Note: the PDK is modified. The flow below ran on IHP SG13G2 with a modified .lib file, in which the cells' delays, pin capacitances and power were randomly rescaled. The results are therefore not those of the original IHP SG13G2. The other PDK files (.lef, .gds, wire RC) are unchanged.

File: src/rtl/rv32i_insn_encoder.sv
// rv32i_insn_encoder: packs RV32I fields into a 32-bit instruction word behind a 2-entry FIFO
// Ports: clock/rst_n; in_* request with valid/ready; out_* FIFO head with valid/ready;
// count_ok/count_bad saturating counts of legal/illegal accepted requests.
module rv32i_insn_encoder #(
    parameter int COUNT_W = 16
) (
    input  logic               clock,
    input  logic               rst_n,
    input  logic               in_valid,
    output logic               in_ready,
    input  logic [4:0]         in_op,
    input  logic [2:0]         in_f3,
    input  logic               in_alt,
    input  logic [4:0]         in_rd,
    input  logic [4:0]         in_rs1,
    input  logic [4:0]         in_rs2,
    input  logic [31:0]        in_imm,
    output logic               out_valid,
    input  logic               out_ready,
    output logic [31:0]        out_insn,
    output logic               out_illegal,
    output logic [COUNT_W-1:0] count_ok,
    output logic [COUNT_W-1:0] count_bad
);
    localparam logic [4:0] OP_LOAD    = 5'b00000;
    localparam logic [4:0] OP_MISCMEM = 5'b00011;
    localparam logic [4:0] OP_OPIMM   = 5'b00100;
    localparam logic [4:0] OP_AUIPC   = 5'b00101;
    localparam logic [4:0] OP_STORE   = 5'b01000;
    localparam logic [4:0] OP_OP      = 5'b01100;
    localparam logic [4:0] OP_LUI     = 5'b01101;
    localparam logic [4:0] OP_BRANCH  = 5'b11000;
    localparam logic [4:0] OP_JALR    = 5'b11001;
    localparam logic [4:0] OP_JAL     = 5'b11011;
    localparam logic [4:0] OP_SYSTEM  = 5'b11100;
    localparam logic [2:0] F3_SLI     = 3'b001;
    localparam logic [2:0] F3_SRI     = 3'b101;

    logic [6:0]  opc;
    logic        shift;
    logic [31:0] enc;
    logic        bad;
    logic [32:0] mem [2];
    logic        head, tail;
    logic [1:0]  cnt;
    logic        push, pop;

    assign opc   = {in_op, 2'b11};
    assign shift = in_op == OP_OPIMM && (in_f3 == F3_SLI || in_f3 == F3_SRI);

    always_comb begin
        enc = '0;
        bad = 1'b0;
        case (in_op)
            OP_OP:     enc = {1'b0, in_alt, 5'b0, in_rs2, in_rs1, in_f3, in_rd, opc};
            OP_LOAD, OP_OPIMM, OP_JALR, OP_MISCMEM, OP_SYSTEM:
                       enc = {shift ? {1'b0, in_alt, 5'b0, in_imm[4:0]} : in_imm[11:0], in_rs1, in_f3, in_rd, opc};
            OP_STORE:  enc = {in_imm[11:5], in_rs2, in_rs1, in_f3, in_imm[4:0], opc};
            OP_BRANCH: enc = {in_imm[12], in_imm[10:5], in_rs2, in_rs1, in_f3, in_imm[4:1], in_imm[11], opc};
            OP_LUI, OP_AUIPC:
                       enc = {in_imm[31:12], in_rd, opc};
            OP_JAL:    enc = {in_imm[20], in_imm[10:1], in_imm[11], in_imm[19:12], in_rd, opc};
            default:   bad = 1'b1;
        endcase
        bad = bad
            | (in_op == OP_BRANCH && in_f3[2:1] == 2'b01)
            | (in_op == OP_LOAD && (in_f3 == 3'b011 || in_f3[2:1] == 2'b11))
            | (in_op == OP_STORE && in_f3 > 3'b010)
            | (in_op == OP_JALR && in_f3 != 3'b000)
            | ((in_op == OP_BRANCH || in_op == OP_JAL) && in_imm[0]);
    end

    // ready depends only on registered occupancy, never on out_ready
    assign in_ready    = !cnt[1];
    assign out_valid   = cnt != 2'd0;
    assign push        = in_valid && in_ready;
    assign pop         = out_valid && out_ready;
    assign out_insn    = out_valid ? mem[head][31:0] : '0;
    assign out_illegal = out_valid && mem[head][32];

    always_ff @(posedge clock or negedge rst_n) begin
        if (!rst_n) begin
            mem       <= '{default: '0};
            head      <= 1'b0;
            tail      <= 1'b0;
            cnt       <= 2'd0;
            count_ok  <= '0;
            count_bad <= '0;
        end else begin
            if (push) begin
                mem[tail] <= bad ? {1'b1, 32'h0} : {1'b0, enc};
                tail      <= !tail;
                if (!bad && count_ok != '1) count_ok <= count_ok + COUNT_W'(1);
                if (bad && count_bad != '1) count_bad <= count_bad + COUNT_W'(1);
            end
            if (pop) head <= !head;
            cnt <= cnt + {1'b0, push} - {1'b0, pop};
        end
    end
endmodule

File: config.mk
export PLATFORM = ihp-sg13g2
export DESIGN_NAME = rv32i_insn_encoder
export DESIGN_NICKNAME = d
export VERILOG_FILES = /design/src/rtl/rv32i_insn_encoder.sv
export SDC_FILE = /design/constraint.sdc
export NUM_CORES = 1
export LEC_CHECK = 0
export ABC_AREA = 1
export BUFFER_PORTS_ARGS = -buffer_cell sg13g2_buf_2
export CAP_MARGIN = 20
export CORE_MARGIN = 20
export CORE_UTILIZATION = 30
export CTS_BUF_LIST = sg13g2_buf_8
export DETAILED_ROUTE_END_ITERATION = 6
export GPL_ROUTABILITY_DRIVEN = 0
export LIB_FILES = /design/modified/sg13g2_stdcell_typ_1p20V_25C.lib
export PLACE_DENSITY = 0.45
export SYNTH_ARGS = -nofsm -noshare
export SYNTH_HDL_FRONTEND = slang
export SYNTH_SLANG_ARGS = --single-unit
File: constraint.sdc
create_clock -name clock -period 1.5 [get_ports clock]
set_input_delay 0.15 -clock clock [delete_from_list [all_inputs] [get_ports clock]]
set_output_delay 0.15 -clock clock [all_outputs]
set_load 0.01 [all_outputs]
File: ihp-sg13g2_excerpts/config.mk
# From ihp-sg13g2/config.mk (excerpt)
# The design's config.mk overrides what is set with ?=.
export DONT_USE_CELLS += \
sg13g2_lgcp_1 \
sg13g2_sighold \
sg13g2_slgcp_1 \
sg13g2_dfrbp_2
export IO_PLACER_V ?= Metal2
export IO_PLACER_H ?= Metal3
export CORE_MARGIN ?= 17.5
export PLACE_DENSITY ?= 0.65
export MIN_ROUTING_LAYER    ?= Metal2
export MAX_ROUTING_LAYER    ?= Metal5
File: ihp-sg13g2_excerpts/tech.lef
# From ihp-sg13g2/lef/sg13g2_tech.lef (excerpt)
LAYER Metal2
  TYPE ROUTING ;
  DIRECTION VERTICAL ;
  PITCH 0.48 ;
  WIDTH 0.20 ;
END Metal2
LAYER Metal3
  TYPE ROUTING ;
  DIRECTION HORIZONTAL ;
  PITCH 0.42 ;
  WIDTH 0.20 ;
END Metal3
LAYER Metal4
  TYPE ROUTING ;
  DIRECTION VERTICAL ;
  PITCH 0.48 ;
  WIDTH 0.20 ;
END Metal4
LAYER Metal5
  TYPE ROUTING ;
  DIRECTION HORIZONTAL ;
  PITCH 0.42 ;
  WIDTH 0.20 ;
END Metal5
# From ihp-sg13g2/lef/sg13g2_stdcell.lef (excerpt)
SITE CoreSite
  CLASS CORE ;
  SIZE 0.48 BY 3.78 ;
END CoreSite
File: ihp-sg13g2_excerpts/setRC.tcl
# From ihp-sg13g2/setRC.tcl (excerpt)
# Resistance in kohm and capacitance in pF, per um of wire. Final timing uses extracted values instead.
set_layer_rc -layer Metal2 -resistance 2.53519E-03 -capacitance 1.69121E-04
set_layer_rc -layer Metal3 -resistance 1.54329E-03 -capacitance 1.82832E-04
set_layer_rc -layer Metal4 -resistance 6.31424E-04 -capacitance 1.66454E-04
set_layer_rc -layer Metal5 -resistance 6.84051E-04 -capacitance 8.57431E-05
set_wire_rc -signal -resistance 2.07259E-03 -capacitance 1.73072E-04
set_wire_rc -clock -resistance 2.48603E-03 -capacitance 1.44812E-04
File: ihp-sg13g2_excerpts/modified/cells.lib
/* Modified .lib (not the original IHP SG13G2 values) */
/* Excerpt of the modified library that the flow read. It holds, for a selection of cell families,
   the type with the most instances after synthesis. It also covers part of the worst setup path
   after layout. Delay tables are given for some arcs of that path, cut to the rows and columns near
   its slews and loads. Further tables are examples, with their first few index points only.
   Everything else is left out. */
/* /design/modified/sg13g2_stdcell_typ_1p20V_25C.lib (modified) */
library (sg13g2_stdcell_typ_1p20V_25C) {
  delay_model : table_lookup;
  capacitive_load_unit (1,pf);
  leakage_power_unit : "1pW";
  time_unit : "1ns";
  voltage_unit : "1V";
  nom_voltage : 1.2;
  power_lut_template (POWER_7x7ds1) {
    variable_1 : input_transition_time;
    variable_2 : total_output_net_capacitance;
  }
  lu_table_template (TIMING_DELAY_7x7ds1) {
    variable_1 : input_net_transition;
    variable_2 : total_output_net_capacitance;
  }
  power_lut_template (passive_POWER_7x1ds1) {
    variable_1 : input_transition_time;
  }
  cell (sg13g2_a21oi_1) {
    area : 9.072;
    cell_leakage_power : 244.981;
    pin (Y) {
      direction : "output";
      function : "!((A1*A2)+B1)";
      timing () {
        related_pin : "A1";
        timing_sense : negative_unate;
        timing_type : combinational;
        cell_rise (TIMING_DELAY_7x7ds1) {
          index_1 ("0.0186, 0.0966");
          index_2 ("0.001, 0.0234");
          values ( \
            "0.0361209, 0.137601", \
            "0.0559388, 0.162595" \
          );
        }
      }
    }
    pin (A1) {
      direction : "input";
      capacitance : 0.00427977;
      rise_capacitance : 0.00424001;
      fall_capacitance : 0.00431953;
    }
    pin (A2) {
      direction : "input";
      capacitance : 0.00433028;
      rise_capacitance : 0.00439606;
      fall_capacitance : 0.00426449;
    }
    pin (B1) {
      direction : "input";
      capacitance : 0.00408717;
      rise_capacitance : 0.0041873;
      fall_capacitance : 0.00398706;
    }
  }
  cell (sg13g2_and2_1) {
    area : 9.072;
    cell_leakage_power : 166.508;
    pin (X) {
      direction : "output";
      function : "(A*B)";
      timing () {
        related_pin : "A";
        timing_sense : positive_unate;
        timing_type : combinational;
        cell_rise (TIMING_DELAY_7x7ds1) {
          index_1 ("0.0186, 0.0966");
          index_2 ("0.001, 0.0234");
          values ( \
            "0.0643086, 0.13103", \
            "0.0955326, 0.163198" \
          );
        }
      }
    }
    pin (A) {
      direction : "input";
      capacitance : 0.00256799;
      rise_capacitance : 0.00256981;
      fall_capacitance : 0.00256615;
    }
    pin (B) {
      direction : "input";
      capacitance : 0.00256148;
      rise_capacitance : 0.00261539;
      fall_capacitance : 0.00250757;
    }
  }
  cell (sg13g2_buf_1) {
    area : 7.2576;
    cell_leakage_power : 113.627;
    pin (X) {
      direction : "output";
      function : "A";
    }
    pin (A) {
      direction : "input";
      capacitance : 0.00269343;
      rise_capacitance : 0.00272835;
      fall_capacitance : 0.00265852;
    }
  }
  cell (sg13g2_buf_4) {
    area : 14.5152;
    pin (X) {
      direction : "output";
      function : "A";
      timing () {
        related_pin : "A";
        timing_sense : positive_unate;
        timing_type : combinational;
        cell_rise (TIMING_DELAY_7x7ds1) {
          index_1 ("0.0186, 0.0966");
          index_2 ("0.001, 0.0936");
          values ( \
            "0.0573988, 0.118642", \
            "0.0911752, 0.153377" \
          );
        }
      }
    }
    pin (A) {
      direction : "input";
      capacitance : 0.00440556;
      rise_capacitance : 0.00459245;
      fall_capacitance : 0.00421868;
    }
  }
  cell (sg13g2_dfrbpq_1) {
    area : 48.9888;
    cell_leakage_power : 827.036;
    pin (Q) {
      direction : "output";
      function : "IQ";
      timing () {
        related_pin : "CLK";
        timing_sense : non_unate;
        timing_type : rising_edge;
        cell_rise (TIMING_DELAY_7x7ds1) {
          index_1 ("0.0186, 0.0966, 0.174");
          index_2 ("0.001, 0.0234, 0.039");
          values ( \
            "0.148496, 0.210478, 0.251628", \
            "0.184189, 0.246717, 0.287977", \
            "0.208574, 0.270987, 0.312237" \
          );
        }
      }
    }
    pin (CLK) {
      direction : "input";
      capacitance : 0.00337901;
      rise_capacitance : 0.00362261;
      fall_capacitance : 0.00309481;
      internal_power () {
        rise_power (passive_POWER_7x1ds1) {
          index_1 ("0.0186, 0.0966, 0.174");
          values ( \
            "0.0142504, 0.013752, 0.0137861" \
          );
        }
      }
    }
    pin (D) {
      direction : "input";
      capacitance : 0.00173194;
      rise_capacitance : 0.00171963;
      fall_capacitance : 0.00174426;
    }
    pin (RESET_B) {
      direction : "input";
      capacitance : 0.00620573;
      rise_capacitance : 0.00621784;
      fall_capacitance : 0.00619562;
    }
    ff (IQ,IQN) {
      clear : "RESET_B'";
      clocked_on : "CLK";
      next_state : "D";
    }
  }
  cell (sg13g2_inv_1) {
    area : 5.4432;
    cell_leakage_power : 63.6332;
    pin (Y) {
      direction : "output";
      function : "!(A)";
      timing () {
        related_pin : "A";
        timing_sense : negative_unate;
        timing_type : combinational;
        cell_rise (TIMING_DELAY_7x7ds1) {
          index_1 ("0.0186, 0.0966");
          index_2 ("0.001, 0.0234");
          values ( \
            "0.0135727, 0.056032", \
            "0.02629, 0.0840701" \
          );
        }
      }
    }
    pin (A) {
      direction : "input";
      capacitance : 0.00344094;
      rise_capacitance : 0.00350304;
      fall_capacitance : 0.00337885;
    }
  }
  cell (sg13g2_mux2_1) {
    area : 18.144;
    cell_leakage_power : 527.165;
    pin (X) {
      direction : "output";
      function : "(!S*A0)+(S*A1)";
      timing () {
        related_pin : "A0";
        timing_sense : positive_unate;
        timing_type : combinational;
        cell_rise (TIMING_DELAY_7x7ds1) {
          index_1 ("0.0186, 0.0966");
          index_2 ("0.001, 0.0234, 0.039");
          values ( \
            "0.0715415, 0.135491, 0.175688", \
            "0.103701, 0.167952, 0.208236" \
          );
        }
      }
    }
    pin (A0) {
      direction : "input";
      capacitance : 0.00350349;
      rise_capacitance : 0.00355699;
      fall_capacitance : 0.00344998;
    }
    pin (A1) {
      direction : "input";
      capacitance : 0.00363461;
      rise_capacitance : 0.00368789;
      fall_capacitance : 0.00358132;
    }
    pin (S) {
      direction : "input";
      capacitance : 0.00636339;
      rise_capacitance : 0.0064217;
      fall_capacitance : 0.00630508;
    }
  }
  cell (sg13g2_nand2_1) {
    area : 7.2576;
    cell_leakage_power : 176.303;
    pin (Y) {
      direction : "output";
      function : "!(A*B)";
      timing () {
        related_pin : "A";
        timing_sense : negative_unate;
        timing_type : combinational;
        cell_rise (TIMING_DELAY_7x7ds1) {
          index_1 ("0.0186, 0.0966");
          index_2 ("0.001, 0.0234");
          values ( \
            "0.0165841, 0.063408", \
            "0.0319051, 0.0945445" \
          );
        }
      }
      internal_power () {
        related_pin : "B";
        rise_power (POWER_7x7ds1) {
          index_1 ("0.0186, 0.0966, 0.174");
          index_2 ("0.001, 0.0234");
          values ( \
            "0.00226342, 0.00243461", \
            "0.00208641, 0.00227666", \
            "0.0022214, 0.0022051" \
          );
        }
      }
    }
    pin (A) {
      direction : "input";
      capacitance : 0.00279935;
      rise_capacitance : 0.00283981;
      fall_capacitance : 0.00275889;
    }
    pin (B) {
      direction : "input";
      capacitance : 0.00288878;
      rise_capacitance : 0.00300315;
      fall_capacitance : 0.00277439;
    }
  }
  cell (sg13g2_nand3_1) {
    area : 9.072;
    pin (Y) {
      direction : "output";
      function : "!(A*B*C)";
      timing () {
        related_pin : "C";
        timing_sense : negative_unate;
        timing_type : combinational;
        cell_fall (TIMING_DELAY_7x7ds1) {
          index_1 ("0.0186, 0.0966");
          index_2 ("0.001, 0.0234, 0.039");
          values ( \
            "0.0417203, 0.140534, 0.208373", \
            "0.0605118, 0.163347, 0.231549" \
          );
        }
      }
    }
    pin (A) {
      direction : "input";
      capacitance : 0.00279338;
      rise_capacitance : 0.00282827;
      fall_capacitance : 0.00275849;
    }
    pin (B) {
      direction : "input";
      capacitance : 0.00291921;
      rise_capacitance : 0.00302146;
      fall_capacitance : 0.00281695;
    }
    pin (C) {
      direction : "input";
      capacitance : 0.00288979;
      rise_capacitance : 0.00300724;
      fall_capacitance : 0.00277235;
    }
  }
  cell (sg13g2_nand4_1) {
    area : 10.8864;
    pin (Y) {
      direction : "output";
      function : "!(A*B*C*D)";
      timing () {
        related_pin : "A";
        timing_sense : negative_unate;
        timing_type : combinational;
        cell_fall (TIMING_DELAY_7x7ds1) {
          index_1 ("0.0186, 0.0966");
          index_2 ("0.001, 0.0234");
          values ( \
            "0.0417138, 0.172433", \
            "0.0607972, 0.196736" \
          );
        }
      }
    }
    pin (A) {
      direction : "input";
      capacitance : 0.0027849;
      rise_capacitance : 0.0028154;
      fall_capacitance : 0.00275439;
    }
    pin (B) {
      direction : "input";
      capacitance : 0.00292003;
      rise_capacitance : 0.00301377;
      fall_capacitance : 0.00282628;
    }
    pin (C) {
      direction : "input";
      capacitance : 0.0029382;
      rise_capacitance : 0.00304427;
      fall_capacitance : 0.00283213;
    }
    pin (D) {
      direction : "input";
      capacitance : 0.00290936;
      rise_capacitance : 0.00302763;
      fall_capacitance : 0.0027911;
    }
  }
  cell (sg13g2_nor2_1) {
    area : 7.2576;
    cell_leakage_power : 123.556;
    pin (Y) {
      direction : "output";
      function : "!(A+B)";
    }
    pin (A) {
      direction : "input";
      capacitance : 0.00422655;
      rise_capacitance : 0.00418693;
      fall_capacitance : 0.00426616;
    }
    pin (B) {
      direction : "input";
      capacitance : 0.00405749;
      rise_capacitance : 0.00415995;
      fall_capacitance : 0.00395502;
    }
  }
  cell (sg13g2_nor2b_2) {
    area : 12.7008;
    pin (Y) {
      direction : "output";
      function : "!(A+!B_N)";
      timing () {
        related_pin : "A";
        timing_sense : negative_unate;
        timing_type : combinational;
        cell_rise (TIMING_DELAY_7x7ds1) {
          index_1 ("0.0966, 0.174");
          index_2 ("0.001, 0.0468");
          values ( \
            "0.0359137, 0.14157", \
            "0.0431922, 0.165075" \
          );
        }
      }
    }
    pin (A) {
      direction : "input";
      capacitance : 0.00788359;
      rise_capacitance : 0.00810089;
      fall_capacitance : 0.00766631;
    }
    pin (B_N) {
      direction : "input";
      capacitance : 0.00372585;
      rise_capacitance : 0.00378778;
      fall_capacitance : 0.00366393;
    }
  }
  cell (sg13g2_o21ai_1) {
    area : 9.072;
    cell_leakage_power : 240.616;
    pin (Y) {
      direction : "output";
      function : "!((A1+A2)*B1)";
      timing () {
        related_pin : "A1";
        timing_sense : negative_unate;
        timing_type : combinational;
        cell_rise (TIMING_DELAY_7x7ds1) {
          index_1 ("0.0186, 0.0966");
          index_2 ("0.001, 0.0234");
          values ( \
            "0.05481, 0.183374", \
            "0.0781856, 0.209946" \
          );
        }
      }
      internal_power () {
        related_pin : "B1";
        rise_power (POWER_7x7ds1) {
          index_1 ("0.0186, 0.0966, 0.174");
          index_2 ("0.001, 0.0234");
          values ( \
            "0.00205411, 0.00267701", \
            "0.00186809, 0.00239073", \
            "0.00204793, 0.00221528" \
          );
        }
      }
    }
    pin (A1) {
      direction : "input";
      capacitance : 0.00320297;
      rise_capacitance : 0.00329097;
      fall_capacitance : 0.00311497;
    }
    pin (A2) {
      direction : "input";
      capacitance : 0.00317357;
      rise_capacitance : 0.00335116;
      fall_capacitance : 0.00299598;
    }
    pin (B1) {
      direction : "input";
      capacitance : 0.00304915;
      rise_capacitance : 0.00313464;
      fall_capacitance : 0.00296366;
    }
  }
  cell (sg13g2_xnor2_1) {
    area : 14.5152;
    cell_leakage_power : 222.034;
    pin (Y) {
      direction : "output";
      function : "!(A^B)";
      timing () {
        related_pin : "A";
        timing_sense : non_unate;
        timing_type : combinational;
        cell_rise (TIMING_DELAY_7x7ds1) {
          index_1 ("0.0186, 0.0966, 0.174");
          index_2 ("0.001, 0.0234");
          values ( \
            "0.0489565, 0.167773", \
            "0.073744, 0.196725", \
            "0.0891425, 0.22173" \
          );
        }
      }
    }
    pin (A) {
      direction : "input";
      capacitance : 0.00803916;
      rise_capacitance : 0.00808662;
      fall_capacitance : 0.0079917;
    }
    pin (B) {
      direction : "input";
      capacitance : 0.00727628;
      rise_capacitance : 0.00730674;
      fall_capacitance : 0.00724582;
    }
  }
}
The following results are with the modified .lib, not the original.
# Word level (Yosys, flattened, before mapping)
# Index checks and enable logic that the tools add are counted.
# word_totals
regBits	102
in_bits	60
out_inout_bits	67
wordCells	77
# classes
addsub	4
magnitude_cmp	4
eq_ne	17
muxes	11
bitwise	7
n_reduce_logical	27
# ops
operator	count
one-hot mux 32 bit (6 select lines)	1
2-to-1 mux 33 bit	5
bitwise mux 66 bit	1
demux 33 bit (select 1 bit)	1
adder 16 x 1 -> 16 bit, second input constant	2
2-to-1 mux 32 bit	1
!= test 16 bit, second input constant	2
== test 5 bit, second input constant	4
== test 5 x 4 -> 1 bit, second input constant	3
logical AND 1 bit	12
2-to-1 mux 12 bit	1
OR reduction 11 bit	1
== test 5 x 3 -> 1 bit, second input constant	2
== test 5 x 2 -> 1 bit, second input constant	1
zero test 5 bit	1
bitwise OR 1 bit	5
OR reduction 5 bit	1
greater-or-equal comparator 2 bit, second input constant	2
zero test 1 bit	4
NOT 1 -> 2 bit	2
AND reduction 2 bit	2
== test 3 x 1 -> 1 bit, second input constant	1
== test 3 x 2 -> 1 bit, second input constant	1
== test 3 bit, second input constant	1
other kinds (11)	13

# Longest topological paths before layout
# depth
word_depth	11
ltp_mapped	15
depth_no_buf	14

# Least setup slack after synthesis
# OpenSTA, ideal clock, no wires.
# synth_path
path_kind	flip-flop to flip-flop
from	register count_ok[0]
to	register count_ok[4]
setup_time_ns	0.109
arrival_time_ns	1.196
required_ns	1.391
path_slack_ns	0.195
stages_incl_launch_ff	13
path_buffers	2
synth_period_minus_slack_ns	1.305
path_cell_list	dfrbpq_1 > nand3_1 > nor2b_2 > nand4_1 > nor2b_2 > nand4_1 > nor2b_2 > nand4_1 > buf_4 > nand2_2 > buf_8 > nand2_2 > nand2_2
# synth_via
elab_chain_len	3
elab_cells_between_ends	4
classes_between	1 x add/sub; 1 x eq/ne; 2 x reduce/logical
# synth_lines
element	line	source
start, declared	22	output logic [COUNT_W-1:0] count_ok,
start signal, assigned	93	if (!bad && count_ok != '1) count_ok <= count_ok + COUNT_W'(1);
parallel branches: the longest is 3 deep, another holds adder 16 x 1 -> 16 bit	-	
# Several ways; the timed one is not identified.
# A chain may end at the register's enable or synchronous reset.

# Worst setup path after layout
# layout_path
from	register count_ok[2]
to	register count_ok[1]
# layout_via
elab_chain_len	3
# layout_lines
element	line
!= test 16 bit	93
logical AND 1 bit	93
AND reduction 2 bit (no line)	-
# Every way passes these cells.

# Use of the excerpt's cells after synthesis
# synth_cell_usage
cell	count	area_um2
nand2_1	143	1037.8
dfrbpq_1	100	4898.9
o21ai_1	86	780.2
inv_1	76	413.7
a21oi_1	64	580.6
nand3_1	51	462.7
nor2_1	45	326.6
buf_1	28	203.2
xnor2_1	14	203.2
nand4_1	10	108.9
nor2b_2	6	76.2
buf_4	5	72.6
mux2_1	3	54.4
and2_1	1	9.1
other types (11)	83	950.5
all cells	715	10178.5

# Slew, load and delay along the final worst setup path
# Extracted parasitics: loads include the wires, and delays are computed at the effective capacitance, not at the whole load.
# layout_launch
path_kind	flip-flop to flip-flop
launch_clock_arrival_ns	0.1969
# layout_arcs
cell	arc	edges	input_wire_delay_ns	input_transition_ns	fanout	output_load_pF	arc_delay_ns
dfrbpq_1	CLK -> Q	rise -> rise	0.0000	0.0277	4	0.0231	0.2138
nand3_1	C -> Y	rise -> fall	0.0001	0.0952	2	0.0168	0.1325
nor2b_2	A -> Y	fall -> rise	0.0001	0.1156	4	0.0214	0.0864
nand4_1	A -> Y	rise -> fall	0.0004	0.0804	2	0.0122	0.1244
nor2b_2	A -> Y	fall -> rise	0.0001	0.1252	4	0.0212	0.0876
nand4_1	A -> Y	rise -> fall	0.0002	0.0807	2	0.0128	0.1279
nor2b_2	A -> Y	fall -> rise	0.0002	0.1300	2	0.0070	0.0538
nand4_1	A -> Y	rise -> fall	0.0001	0.0449	3	0.0147	0.1293
nand2_2	A -> Y	fall -> rise	0.0002	0.1406	7	0.0471	0.1084
buf_4	A -> X	rise -> rise	0.0004	0.0871	8	0.0489	0.1187
nand2_1	A -> Y	rise -> fall	0.0005	0.0525	1	0.0046	0.0410
nand2_1	A -> Y	fall -> rise	0.0000	0.0312	1	0.0039	0.0254
# layout_path_end
arrival_time_ns	1.4485
required_ns	1.5891
path_slack_ns	0.1406

The following results are with the modified .lib, not the original.
==> summary.txt <==
Finish
  • Commonest non-fill, non-tap cells in the layout: nand2_1 (143), buf_2 (134), dfrbpq_1 (100)
  • Fin nets: 968
  • Diode count: 0
  • Layout area overhead: 19.1%
  • Most common cell after layout, fill and taps aside: nand2_1
  • Share of cells above drive strength 1: 21.5%
  • Layout Cells excl Fill: 918

Power
  • Switching part of the total: 25.9%
  • Power Dens Cells: 908 nW/um2
  • Int Pwr: 8150 uW
  • Leakage: 2.17 uW
  • Sequential power share: 56.3%
  • Max IR drop VDD: 11.4 mV
  • P_sw: 2850 uW
  • Comb pwr share: 27.7%
  • Clock Power Share: 16.0%

CTS
  • # hold bufs at CTS: 0
  • Clock Tree Buf Depth: 2
  • Clock Latency Late Sink: 200 ps
  • CTS sink cnt: 100
  • H-tree Lvls: 4
  • Clock root cell: buf_8
  • CTS tree: done
  • Number of buffers created by CTS: 17
  • Reg clk slew, reported paths: 30 ps
  • Post-CTS resize count: 0

Detailed routing
  • Antenna Violating Nets Remaining: 0
  • Detailed Route Iter0 Violations: 188
  • DRT Metal2 WL: 13.2 mm
  • Total number of vias: 5,153
  • First-pass DRT Iterations: 4
  • Drt total wl: 24.1 mm
  • DRC Markers: 0
  • Mean number of vias per cell: 5.61
  • Routed WL per cell: 26.3 um
  • Metal4 wire len: 244 um
  • Wire length on Metal3: 10.7 mm

Global routing
  • Largest net degree at the start of global routing: 17
  • First-pass GRT wire length: 38.0 mm
  • Grt Metal3 use: 10.3%
  • GRT Max-Usage Layer: Metal2
  • Initial antenna violation count: 0
  • Grt Metal4 use: 0.0784%
  • Gr ovfl total: 0
  • Vias in the first global route: 5,561
  • GRT Util Overall: 6.54%
  • GR Layer Usage Metal2: 16.4%

Timing
  • RSZ-0062 raised after global routing: false
  • Post-route setup slack: 141 ps
  • Skew final: 2.70 ps
  • Final setup TNS: 0 ps
  • Tcrit/Tclk final: 90.6%
  • Peak Freq: 736 MHz
  • Endpoints failing setup: 0
  • Rel. slew slack: 89.6%
  • Final max-slew violation count: 0
  • Fin. Hold Viols: 0
  • Worst hold margin: 77.1 ps
  • Slew @ Worst Pin: 262 ps
  • Pins over their fanout limit: 1
  • Tmin final: 1360 ps

Critical path
  • Critical path capture point type: register
  • Critical-path maximum fanout: 8
  • WP data required: 1590 ps
  • Reg2reg setup slack: 140 ps
  • Crit-path cells: nand3_1 -> nor2b_2 -> nand4_1 -> nor2b_2 -> nand4_1 -> nor2b_2 -> nand4_1 -> nand2_2 -> buf_4 -> nand2_1 -> nand2_1
  • Crit-path max cell delay: 210 ps
  • Critical Path AT: 1450 ps
  • Crit start category: register
  • Slowest-stage cell, CP: dfrbpq_1
  • Crit path kind: register to register

Synth
  • Post-synthesis cell count: 715
  • Seq/Total Area, Yosys: 48.1%
  • Avg Cell Area, Syn: 14.2 um2
  • Mapped Area: 10,200 um2
  • Synth unique cells: 25
  • Number of synthesized register bits: 100
  • Ys Warns: 1
  • Mapped Nets: 775

Floorplanning
  • Placeable core region: 33,400 um2
  • Die Y-Extent: 224 um
  • Die area: 50,300 um2
  • Die X: 224 um
  • IO Count: 127
  • Tap cells: 0
  • Initial core utilization: 30.5%
  • Rows: 48

Run
  • Max-cap violation count: 0

Outcome
  • Status: finished with violations
  • Failing checks: max-fanout violations

Placed design
  • Placed cells: 886
  • Hpwl dp: 19.6 mm
  • Worst slack at placement: 87.0 ps
  • Port buffer count: 126

Hold path
  • Worst min path class: input pin to register
## final timing paths
path                                    startpoint                        to  cells past startpoint
setup reg to reg           count_ok[2]$_DFFE_PN0P_   count_ok[1]$_DFFE_PN0P_                     11
min in group asynchronous                    rst_n  count_bad[4]$_DFFE_PN0P_                      1
hold / removal                           out_ready          cnt[0]$_DFF_PN0_                      2
max in group asynchronous                    rst_n       mem[41]$_DFFE_PN0P_                      3
hold reg to reg                mem[30]$_DFFE_PN0P_       mem[30]$_DFFE_PN0P_                      2
setup / recovery           count_ok[2]$_DFFE_PN0P_   count_ok[1]$_DFFE_PN0P_                     11
## worst max-delay path: cells and delay by family (launching register included)
family	cells	cell delay [ps]
simple gates	10	920
flops	1	210
buf+inv	1	120
## power by group through the flow
| stage | clock network (uW) | registers [uW] | logic (uW) |
|---|---|---|---|
| floorplan | 0 | 6220 | 1730 |
| global placement | 0 | 6240 | 3110 |
| detailed placement | 0 | 6250 | 3130 |
| CTS | 1820 | 6210 | 3140 |
| global route | 1920 | 6250 | 3450 |
| finish | 1760 | 6200 | 3040 |
## cell usage after synthesis
cell / number / area [um2]
a22oi_1: 7 / 75.9
buf_2: 4 / 36.3
a221oi_1: 1 / 14.5
buf_1: 28 / 203
buf_8: 2 / 47.2
mux2_1: 3 / 54.4
nor2b_1: 6 / 54.4
inv_2: 2 / 14.5
nand3_1: 51 / 463
inv_1: 76 / 414
nand2_1: 143 / 1040
xor2_1: 7 / 102
buf_4: 5 / 72.6
a21o_1: 16 / 203
nand4_1: 10 / 109
a21oi_1: 64 / 581
nor2b_2: 6 / 76.2
o21ai_1: 86 / 780
nor3_1: 2 / 18.1
nor2_1: 45 / 327
nand2_2: 32 / 348
dfrbpq_1: 100 / 4900
xnor2_1: 14 / 203
and2_1: 1 / 9.07
nand2b_1: 4 / 36.3
## registers in the layout (all words and copies together), names as in the netlist
signal / flops
cnt: 2
count_ok: 16
tail: 1
count_bad: 16
mem: 64
head: 1
## metal layers
| metal | vias to the layer above | share of wire [%] |
|---|---|---|
| Metal1 | 2804 | - |
| Metal2 | 2305 | 55 |
| Metal3 | 44 | 44 |
| Metal4 | 0 | 1.0 |
| Metal5 | - | 0 |
## layout make-up
type                    instances  area, um2
fillers                      2226      21200
repair buffers                213       1830
inverters                      78        428
clock inverters                12       65.3
flip-flops and latches        100       4900
multi-input cells             498       4490
clock buffers                  17        401
## per-stage QoR
step / instance area [um2] / utilization [%] / total power (uW)
floorplan: 10200 / - / 7950
global placement: 11600 / 34.9 / 9350
detailed placement: 11600 / 34.9 / 9380
CTS: 12100 / 36.3 / 11200
global route: 12100 / 36.3 / 11600
finish: 12100 / 36.3 / 11000
## cell families (layout without fill, tap and decap cells)
group	count (synthesis)	after routing	share of synthesized area (%)
AOI/OAI and AO/OA	174	174	16.3
xor gates and xnor gates	21	21	2.99
buffers and inverters	117	320	7.74
DFF	100	100	48.1
muxes	3	3	0.535
and+or+nand+nor	300	300	24.4
## repair_timing
item	in CTS	in global routing
endpoints found under the hold margin	0	0
setup buffers	0	3
endpoints found under the setup margin	0	22
Note: power is estimated with default switching activity, not from simulation.
